$ cat src/rtl/reg_pkg.sv
// Shared types and constants for the 8-bit emulator register file slice.
package reg_pkg;

    localparam int NUM_REGS  = 12;
    localparam int REG_WIDTH = 8;
    localparam int CAR_REG   = NUM_REGS - 1;
    localparam int ZERO_REG  = 0;

    typedef logic [$clog2(NUM_REGS)-1:0] reg_addr_t;

    typedef struct packed {
        reg_addr_t            rd;
        logic [REG_WIDTH-1:0] data;
        logic                 car_en;
        logic [REG_WIDTH-1:0] car;
    } wb_entry_t;

endpackage

$ cat src/rtl/wb_fifo.sv
// Circular write-back queue with occupancy count; exposes entries oldest-first.
module wb_fifo
    import reg_pkg::*;
#(
    parameter int depth = 4
) (
    input  logic                clk,
    input  logic                rst_n,
    input  logic                push,
    input  wb_entry_t           push_entry,
    input  logic                pop,
    output wb_entry_t           entries [depth],
    output logic [depth-1:0]    valid,
    output logic                full,
    output logic                empty
);

    localparam int PW = $clog2(depth);

    wb_entry_t        mem [depth];
    logic [PW-1:0]    wr_ptr;
    logic [PW-1:0]    rd_ptr;
    logic [PW:0]      count;

    always_ff @(posedge clk) begin
        if (!rst_n) begin
            wr_ptr <= '0;
            rd_ptr <= '0;
            count  <= '0;
        end else begin
            if (push) begin
                mem[wr_ptr] <= push_entry;
                wr_ptr      <= wr_ptr + 1'b1;
            end
            if (pop)
                rd_ptr <= rd_ptr + 1'b1;
            case ({push, pop})
                2'b10:   count <= count + 1'b1;
                2'b01:   count <= count - 1'b1;
                default: count <= count;
            endcase
        end
    end

    // Index 0 is the head; higher indices are progressively younger.
    always_comb begin
        for (int unsigned i = 0; i < depth; i++) begin
            entries[i] = mem[rd_ptr + PW'(i)];
            valid[i]   = ((PW+1)'(i) < count);
        end
    end

    assign full  = (count == (PW+1)'(depth));
    assign empty = (count == '0);

endmodule

$ cat src/rtl/reg_writeback.sv
// Write-side queue for the register file: arbitrates ALU/load results, drains
// one entry per cycle, and offers a busy/forwarding lookup for decode.
module reg_writeback
    import reg_pkg::*;
#(
    parameter int num_regs  = NUM_REGS,
    parameter int reg_width = REG_WIDTH,
    parameter int depth     = 4
) (
    input  logic                        clk,
    input  logic                        rst_n,
    input  logic                        mem_valid,
    input  logic [$clog2(num_regs)-1:0] mem_rd,
    input  logic [reg_width-1:0]        mem_data,
    output logic                        mem_ready,
    input  logic                        alu_valid,
    input  logic [$clog2(num_regs)-1:0] alu_rd,
    input  logic [reg_width-1:0]        alu_data,
    input  logic                        alu_car_en,
    input  logic [reg_width-1:0]        alu_car,
    output logic                        alu_ready,
    input  logic                        hold,
    output logic                        write,
    output logic [$clog2(num_regs)-1:0] rd_addr,
    output logic [reg_width-1:0]        rd_in,
    output logic                        write_car,
    output logic [reg_width-1:0]        car_in,
    input  logic [$clog2(num_regs)-1:0] q_addr,
    output logic                        q_busy,
    output logic [reg_width-1:0]        q_data
);

    wb_entry_t        entries [depth];
    logic [depth-1:0] valid;
    logic             full;
    logic             empty;
    logic             mem_fire;
    logic             alu_fire;
    logic             push;
    logic             pop;
    wb_entry_t        new_entry;
    wb_entry_t        head;

    assign mem_ready = !full;
    assign alu_ready = !full && !mem_valid;
    assign mem_fire  = mem_valid && mem_ready;
    assign alu_fire  = alu_valid && alu_ready;

    always_comb begin
        new_entry = '0;
        if (mem_fire) begin
            new_entry.rd   = mem_rd;
            new_entry.data = mem_data;
        end else begin
            new_entry.rd     = alu_rd;
            new_entry.data   = alu_data;
            new_entry.car_en = alu_car_en;
            new_entry.car    = alu_car;
        end
    end

    // Entries with nothing to write are accepted but never enqueued.
    assign push = (mem_fire || alu_fire) &&
                  !(new_entry.rd == reg_addr_t'(ZERO_REG) && !new_entry.car_en);
    assign pop  = !empty && !hold;

    wb_fifo #(.depth(depth)) u_fifo (
        .clk        (clk),
        .rst_n      (rst_n),
        .push       (push),
        .push_entry (new_entry),
        .pop        (pop),
        .entries    (entries),
        .valid      (valid),
        .full       (full),
        .empty      (empty)
    );

    assign head = empty ? '0 : entries[0];

    // Write strobes are masked while reset is asserted so a flushed queue never pulses.
    assign write     = pop && rst_n && (head.rd != reg_addr_t'(ZERO_REG));
    assign write_car = pop && rst_n && head.car_en;
    assign rd_addr   = head.rd;
    assign rd_in     = head.data;
    assign car_in    = head.car;

    always_comb begin
        q_busy = 1'b0;
        q_data = '0;
        for (int unsigned i = 0; i < depth; i++) begin
            if (valid[i]) begin
                if (q_addr != reg_addr_t'(ZERO_REG) && entries[i].rd == q_addr) begin
                    q_busy = 1'b1;
                    q_data = entries[i].data;
                end
                if (entries[i].car_en && q_addr == reg_addr_t'(CAR_REG)) begin
                    q_busy = 1'b1;
                    q_data = entries[i].car;
                end
            end
        end
    end

endmodule

$ cat config.mk
export PLATFORM = asap7
export DESIGN_NAME = reg_writeback
export DESIGN_NICKNAME = d
export VERILOG_FILES = /design/src/rtl/reg_pkg.sv /design/src/rtl/wb_fifo.sv /design/src/rtl/reg_writeback.sv
export SDC_FILE = /design/constraint.sdc
export NUM_CORES = 1
export LEC_CHECK = 0
export BUFFER_PORTS_ARGS = -buffer_cell BUFx3_ASAP7_75t_R
export CAP_MARGIN = 20
export CORE_MARGIN = 2
export CORE_UTILIZATION = 28
export CORNER = BC
export CTS_CLUSTER_DIAMETER = 5
export DETAILED_ROUTE_END_ITERATION = 8
export PLACE_DENSITY = 0.51
export SLEW_MARGIN = 25
export SYNTH_ARGS = -nofsm -noshare
export SYNTH_HDL_FRONTEND = slang
export SYNTH_SLANG_ARGS = --single-unit
$ cat constraint.sdc
# times in ps, capacitances in fF
create_clock -name clk -period 254 [get_ports clk]
set_input_delay 25.4 -clock clk [delete_from_list [all_inputs] [get_ports clk]]
set_output_delay 25.4 -clock clk [all_outputs]
set_load 2 [all_outputs]
Word level (Yosys, flattened, before mapping)
Memory sizes are Yosys's and may differ from the RTL's. A register that Yosys moved wholly into a read port is not among the register bits.
Cells that the tools add are included.
Widths: inputs -> output; s select.
- $add $sub $neg: 6
- $lt $le $gt $ge: 4
- eq/ne operators: 8
- mux-type cells: 33
- reductions and logical operators: 29
- operator list (cell ; number):
    $mux 8 ; 12
    $mux 21 ; 1
    $logic_and 1x1->1 ; 17
    $eq 4x4->1 ; 4
    $mux 1 ; 15
    $mux 12 ; 1
    $mux 9 ; 1
    $reduce_bool 4->1 ; 2
    $logic_not 1->1 ; 6
    $lt 1x3->1 const A ; 2
    $lt 2x3->1 const A ; 2
    $pmux 3 s2 ; 1
    $add 2x1->2 const B ; 2
    $add 2x2->2 const B ; 2
    $eq 4x4->1 const B ; 1
    $logic_not 4->1 ; 1
    $mux 2 ; 2
    $add 3x1->3 const B ; 1
    $eq 3x3->1 const B ; 1
    $logic_not 3->1 ; 1
    $sub 3x1->3 const B ; 1
    $eq 2x1->1 const B ; 1
    $eq 2x2->1 const B ; 1
    $reduce_bool 2->1 ; 1
    $logic_or 1x1->1 ; 1
- bits in registers: 7
- bits in writable memories: 84
- input port bits: 42
- output and inout port bits: 33
- logic and storage cells: 84
- memories kept: 1
- memories (name ; words ; bits a word ; read ports ; clocked after Yosys merged registers in ; write ports ; line ; RTL):
    u_fifo.mem ; 4 ; 21 ; 4 ; 1 ; 1 ; wb_fifo.sv:20 ; wb_entry_t mem [depth];

Longest topological paths before layout
Gate-level depths: netlist of the first run.
- word-level depth: 14
- mapped depth: 12
- mapped depth without buffers: 8

By module
Synthesis of the first run repeated with hierarchy kept, for this count alone.
- cells, all modules: 1030
- area total of the unflattened synthesis: 112.251 µm²
- by module, submodules not included (module ; times used ; cells each ; area an instance (µm²) ; seq. area each (µm²)):
    wb_fifo ; 1 ; 817 ; 90.702 ; 27.119
    reg_writeback ; 1 ; 213 ; 21.549 ; 0.000

Worst setup path before layout of the first run
No wires, ideal clock.
- path type: register to output
- start: reg u_fifo.rd_ptr[1]
- end: out q_data[6]
- data arrival time: 245.8 ps
- data required time: 228.6 ps
- path slack: -17.2 ps
- cell stages (with the launch flop): 11
- buffers on the path: 2
- path through: DFFHQNx1 -> BUFx12f -> BUFx6f -> NAND2x1 -> OA211x2 -> AO21x1 -> XNOR2x2 -> AND4x1 -> OAI21x1 -> OA211x2 -> AO221x1
- cells in the longest elaborated chain, start to end: 13
- ends and longest elaborated chain (element ; line ; RTL):
    start, declared ; wb_fifo.sv:22 ; logic [PW-1:0] rd_ptr;
    start signal, assigned ; wb_fifo.sv:36 ; rd_ptr <= rd_ptr + 1'b1;
    $add 2x1->2 ; wb_fifo.sv:48 ; entries[i] = mem[rd_ptr + PW'(i)];
    $mem_v2 4x21 (*) ; - ;
    $eq 4x4->1 ; reg_writeback.sv:93 ; if (q_addr != reg_addr_t'(ZERO_REG) && entries[i].rd == q_addr) begin
    $logic_and 1x1->1 ; reg_writeback.sv:93 ;
    $mux 8 ; reg_writeback.sv:93 ;
    $mux 8 ; reg_writeback.sv:97 ; if (entries[i].car_en && q_addr == reg_addr_t'(CAR_REG)) begin
    $mux 8 ; reg_writeback.sv:92 ; if (valid[i]) begin
    $mux 8 ; reg_writeback.sv:93 ;
    $mux 8 ; reg_writeback.sv:97 ;
    $mux 8 ; reg_writeback.sv:92 ;
    $mux 8 ; reg_writeback.sv:93 ;
    $mux 8 ; reg_writeback.sv:97 ;
    $mux 8 (*) ; reg_writeback.sv:92 ;
    end, declared ; reg_writeback.sv:30 ; output logic [reg_width-1:0] q_data
Mark *: on every way between the ends. The rest lies on a longest branch, timed or not.

Worst setup path after layout of the first run
- start: reg u_fifo.rd_ptr[1]
- end: out q_data[7]
The elaborated chain is that of the path after synthesis.

==> results of run 1 <==
[through the flow]
| step | setup WS, ps | util | power [mW] | setup TNS, ps |
|---|---|---|---|---|
| 6_report | -96.4 | 0.339 | 4.88 | -1067 |
| 5_1_grt | -104 | 0.339 | 5.05 | -1343 |
| 4_1_cts | -91.9 | 0.336 | 4.85 | -1057 |
| 3_5_place_dp | -33.8 | 0.323 | 4.36 | -289 |
| 3_3_place_gp | -32.4 | 0.323 | 4.36 | -280 |
| 2_1_floorplan | -15.9 | - | 3.62 | -49.1 |
[final cells by class]
type	count	area share
clock inverters	2	0.00104
repair buffers	237	0.174
well taps	150	0.0313
clock buffers	14	0.0144
flip-flops and latches	93	0.194
inverters	77	0.0245
multi-input cells	772	0.560
[how the worst max path moves through the flow]
stage	startpoint	endpoint	slack, ps	cells after the start
after floorplan	u_fifo.rd_ptr[1]	q_data[6]	-16	10
after global placement	u_fifo.rd_ptr[1]	q_data[4]	-32	11
after detailed placement	u_fifo.rd_ptr[1]	q_data[4]	-34	11
after CTS	u_fifo.rd_ptr[1]	q_data[2]	-92	11
after global routing	u_fifo.rd_ptr[1]	q_data[7]	-104	11
final	u_fifo.rd_ptr[1]	q_data[7]	-96	11
[logic make-up after synthesis]
kind of cell           Yosys count  synth area share
AO/OA/AOI/OAI                  390             0.360
AND/OR/NAND/NOR                370             0.284
buffers and inverters          164             0.109
flip-flops                      93             0.232
XOR/XNOR                        11            0.0152
[registers in the layout (all words and copies together) (netlist names), named ones only]
register / cells
u_fifo.wr_ptr: 2
u_fifo.mem: 84
u_fifo.count: 3
u_fifo.rd_ptr: 2
[repair_timing]
item                                    in CTS  in global routing
hold endpoints to repair                    12                  0
gates cloned                                 6                  3
hold buffers                                 3                  0
setup buffers                                5                  5
pin swaps                                    2                 13
endpoints found under the setup margin      24                 44
gates resized for setup                     48                 33
[synth_stat cells]
library cell	count
AND2x2	58
AND2x4	2
AND3x1	34
AND4x1	6
AND4x2	1
AO21x1	85
AO21x2	2
AO221x1	9
AO22x1	1
AO31x2	1
AO32x1	9
AOI211x1	5
AOI21x1	22
AOI22x1	1
BUFx12f	9
BUFx2	53
BUFx3	8
BUFx4f	1
BUFx6f	16
DFFHQNx1	93
INVx1	75
INVx2	1
INVx3	1
NAND2x1	184
NAND2x2	2
NAND3x1	1
NOR2x1	34
NOR3x1	3
OA211x2	103
OA21x2	129
OA22x2	7
OA31x2	1
OAI21x1	15
OR2x2	16
OR3x1	11
OR3x2	1
OR4x1	16
OR5x2	1
XNOR2x1	1
XNOR2x2	10
[worst register-to-register path: stages (launching register included)]
cell	delay (ps)
DFFHQNx1	41
BUFx3	16
NAND2x2	9
OA211x2	24
AO21x2	20
OR5x2	44
NAND2x2	18
OR4x2	25
BUFx3	17
BUFx6f	14
OA21x2	18
[power breakdown]
part	internal [mW]	total [mW]	switching (mW)
combinational	1.78	3.16	1.38
clock	0.208	0.401	0.193
sequential	1.01	1.32	0.311
total	2.99	4.88	1.89
[layer usage]
| layer | up-vias | wire, um | global-route usage |
|---|---|---|---|
| M1 | 3893 | - | - |
| M2 | 5335 | 1610 | 0.176 |
| M3 | 438 | 1340 | 0.106 |
| M4 | 44 | 257 | 0.0189 |
| M5 | 0 | 69 | 0.0140 |
| M6 | 0 | 0 | 0 |
| M7 | - | 0 | 0 |
==> results.cfg, run 1 <==
[outcome]
status = finished, violations left
violations = negative setup slack

[floorplan]
placementRows = 75
die-area_um2 = 598
die_w_um = 24.5
die_h_um = 24.5
pin_count = 75
start_util = 0.284
core_um2 = 412

[detailed_routing]
vias_per_cell = 7.22
route.detailed.drc = 0
first_pass_iters = 4
num_vias = 9710
routed_wl_um = 3270
wl_per_cell_um = 2.43
ant_nets = 0
drtIter0Drc = 221

[place]
place.gp.congestion = 0.596
place_area_um2 = 133
dp_hpwl_um = 2650
portBuffers = 74
dp.cells = 1314

[min_path]
worst_hold_path.endpoint = u_fifo.mem[2][1]
hp-class = input port to flop
min-delay-start = alu_car[1]
holdPathStages = 3

[sta]
fin_crit_sh = 1.38
rsz0062_at_grt = true
fin_ws_ps = -96.4
fin_skew_ps = 3.17
worstMarginPinSlew_ps = 69.0
fin_hold_ws_ps = 4.53
timing.fmax_mhz = 2850
setup_violations = 23
drv_slew = 0
final_hold_viol_count = 0
period_needed_ps = 350
slew_headroom = 0.784

[synthesis]
synth.largest_area_cell = DFFHQNx1
yosys_register_bits = 93
yosysUniqueCellTypes = 40
netlist.area_leader.share = 0.232
yosys_warnings = 1
netlist_top_cells_area = DFFHQNx1 (23%), NAND2x1 (14%), OA21x2 (11%)
syn_area_per_cell_um2 = 0.114
synthesis.nets = 1070
netlist_area_um2 = 117
synth_seq_area_share = 0.232
syn_inst = 1028

[cells_and_area]
multi_input_area_um2 = 78.4
regArea_um2 = 27.2
layout.cells.most_common = BUFx3
instances_no_fill = 1345
nets = 1232
final_cell_area_um2 = 140
num-fill-cells = 2034
layout.cells.most_common_list = BUFx3 (184), NAND2x1 (183), OA21x2 (129)
area_growth_pct = 19.4
layout-drive-gt1-share = 0.513
num_antenna_cells = 0

[worst_setup_path]
critical_path_class = flop to output pin
worstPathRequired_ps = 229
reg2reg_depth = 10
crit_family = compound AO/OA/AOI/OAI gates
cp-start-kind = flop
r2r_slack_ps = 2
path_common_cell = BUFx3
slowest_stage = DFFHQNx3
rr_startpoint = u_fifo.count[1]
cp.arrival_ps = 325
endpoint_kind = output pin
worstPathCellList = BUFx3 -> BUFx6f -> BUFx10 -> NAND2x1 -> OA211x2 -> AO21x1 -> AND2x2 -> AO31x2 -> AO221x1 -> OA22x2 -> BUFx3
cp_slowest_stage_delay_ps = 52
r2r_end = u_fifo.mem[1][17]
worst-path-buf-inv = 4
crit_fanout = 38

[run]
maxCapViolCount = 0

[global_route]
grt.overflow.total = 0
track_usage = 0.0642
grt_pass1_wl_um = 4780
grt_pass1_vias = 8245
grt_max_degree = 47

[pwr]
p_leak_nw = 105
power_per_cell_area_nw_per_um2 = 34900
vdd_drop_max_mv = 6.29

[clocking]
numCtsBuffers = 9
cts.clk_slew.worst_paths_ps = 21
ctsHtreeMaxLevel = 3
clk_path_buf_depth = 2
cts_tree = done
clk_latency_ps = 50
cts_root_buf = BUFx4
clock-sinks = 93
(Power assumes the default switching activity.)
==> run 2: changes to the inputs <==
--- a/config.mk
+++ b/config.mk
@@ -10,10 +10,13 @@
 export CORE_MARGIN = 2
 export CORE_UTILIZATION = 28
 export CORNER = BC
+export CTS_BUF_LIST = BUFx16f_ASAP7_75t_R
 export CTS_CLUSTER_DIAMETER = 5
 export DETAILED_ROUTE_END_ITERATION = 8
+export MAX_ROUTING_LAYER = M5
 export PLACE_DENSITY = 0.51
 export SLEW_MARGIN = 25
 export SYNTH_ARGS = -nofsm -noshare
 export SYNTH_HDL_FRONTEND = slang
 export SYNTH_SLANG_ARGS = --single-unit
+export TNS_END_PERCENT = 20
==> run 2 against run 1 <==
Effect of this change:
- the run still ends with negative setup slack unresolved
- hold slack gained 2.0 ps
- die area is the same
- maximum frequency grew 5.8%
- routed wire length shrank 0.67%
- combinational power shrank 3%
- clock power grew 60%
- sequential power is essentially flat
- clock skew grew 0.27 ps
- total power grew 3.2%
- flip-flop and latch count is the same
- critical path depth is the same
- first-iteration DRC count grew 16%
- highest routed layer unchanged
==> results.cfg, run 2 (synthesis results as in run 1) <==
[floorplan]
core_um2 = 412
start_util = 0.284
die_h_um = 24.5
die_w_um = 24.5
placementRows = 75
pin_count = 75
die-area_um2 = 598

[cells_and_area]
layout.cells.most_common = BUFx3
reg_top3 = u_fifo.mem: 84 flops, u_fifo.count: 3 flops
multi_input_area_um2 = 77.5
final_cell_area_um2 = 140
nets = 1230
post-route-util = 0.339
layout.cells.most_common_list = BUFx3 (196), NAND2x1 (184), OA21x2 (129)
largest_reg_flops = 84
top_register = u_fifo.mem
num_antenna_cells = 0
num-fill-cells = 2028
layout-drive-gt1-share = 0.505
area_growth_pct = 19.5
regArea_um2 = 27.2

[global_route]
grt.overflow.total = 0
track_usage = 0.0838
grt_pass1_vias = 8241
grt_pass1_wl_um = 4780
grt_max_degree = 50

[clocking]
numCtsBuffers = 9
clock-sinks = 93
ctsHtreeMaxLevel = 3
cts_tree = done
clk_path_buf_depth = 2
cts.clk_slew.worst_paths_ps = 10
clk_latency_ps = 39
cts_root_buf = BUFx16f
holdBufCountCts = 0

[pwr]
vdd_drop_max_mv = 7.99
p_leak_nw = 103
power_per_cell_area_nw_per_um2 = 36000

[min_path]
hp-class = input port to flop
worst_hold_path.endpoint = u_fifo.count[1]
holdPathStages = 2
min-delay-start = rst_n

[outcome]
status = finished, violations left
violations = negative setup slack

[detailed_routing]
routed_wl_um = 3250
wl_per_cell_um = 2.42
m3_length_um = 1290
drtIter0Drc = 257
route.detailed.drc = 0
ant_nets = 0
wl_m2_um = 1650
first_pass_iters = 4
dr_wl_m4_um = 227
num_vias = 9625
vias_per_cell = 7.17

[sta]
timing.fmax_mhz = 3020
drv_slew = 0
fin_ws_ps = -77.1
period_needed_ps = 331
fin_crit_sh = 1.30
fin_hold_ws_ps = 6.49
rsz0062_at_grt = true
slew_headroom = 0.728
setup_violations = 16
worstMarginPinSlew_ps = 86.9
fin_skew_ps = 3.44
final_hold_viol_count = 0

[worst_setup_path]
reg2reg_depth = 8
worstPathRequired_ps = 229
cp_slowest_stage_delay_ps = 53
worstPathCellList = BUFx6f -> BUFx6f -> NAND2x1 -> OA211x2 -> OA21x2 -> OR3x2 -> OR4x1 -> AOI21x1 -> OA21x2 -> OA22x2 -> BUFx3
r2r_end = u_fifo.mem[2][4]
endpoint_kind = output pin
cp.arrival_ps = 306
rr_startpoint = u_fifo.count[1]
crit_family = compound AO/OA/AOI/OAI gates
crit_fanout = 11
r2r_slack_ps = 4
worst-path-buf-inv = 3
critical_path_class = flop to output pin
cp-start-kind = flop
slowest_stage = DFFHQNx3

[place]
portBuffers = 74
dp_hpwl_um = 2680
place_area_um2 = 135
place.gp.congestion = 0.666
preCtsSetupSlack_ps = -36.5

[run]
maxCapViolCount = 0
[run 2: worst max path at each step]
stage	start	end	depth (start not counted)	slack, ps
after floorplan	u_fifo.rd_ptr[1]	q_data[6]	10	-16
after global placement	u_fifo.rd_ptr[1]	q_data[4]	11	-36
after detailed placement	u_fifo.rd_ptr[1]	q_data[4]	11	-37
after CTS	u_fifo.rd_ptr[1]	q_data[4]	11	-80
after global routing	u_fifo.rd_ptr[1]	q_data[4]	11	-86
final	u_fifo.rd_ptr[1]	q_data[4]	11	-77
[run 2: per-stage QoR]
stage	total power, mW	cells	setup TNS [ps]
floorplan	3.62	1028	-82.9
global placement	4.37	1326	-302
detailed placement	4.38	1326	-308
CTS	5.04	1342	-789
global route	5.21	1343	-906
finish	5.04	1343	-729
[run 2: cell type report]
type | instances | area share
repair buffers | 236 | 0.167
flip-flops and latches | 93 | 0.194
well taps | 150 | 0.0313
clock inverters | 5 | 0.00396
multi-input cells | 771 | 0.554
inverters | 77 | 0.0247
clock buffers | 11 | 0.0252
[run 2: per-layer routing]
| metal | part of all wire | track usage |
|---|---|---|
| M2 | 0.51 | 0.182 |
| M3 | 0.40 | 0.105 |
| M4 | 0.070 | 0.0137 |
| M5 | 0.026 | 0.0159 |
| M6 | 0 | - |
| M7 | 0 | - |
[run 2: power by group]
part	switching (mW)	internal, mW
registers	0.320	1.01
logic	1.34	1.72
clock network	0.241	0.400
total	1.90	3.13
[run 2: what timing repair did]
item | in CTS | in global routing
cloned | 0 | 1
endpoints found under the setup margin | 24 | 49
gates resized for setup | 15 | 10
setup buffers | 0 | 0
pin swaps | 2 | 1
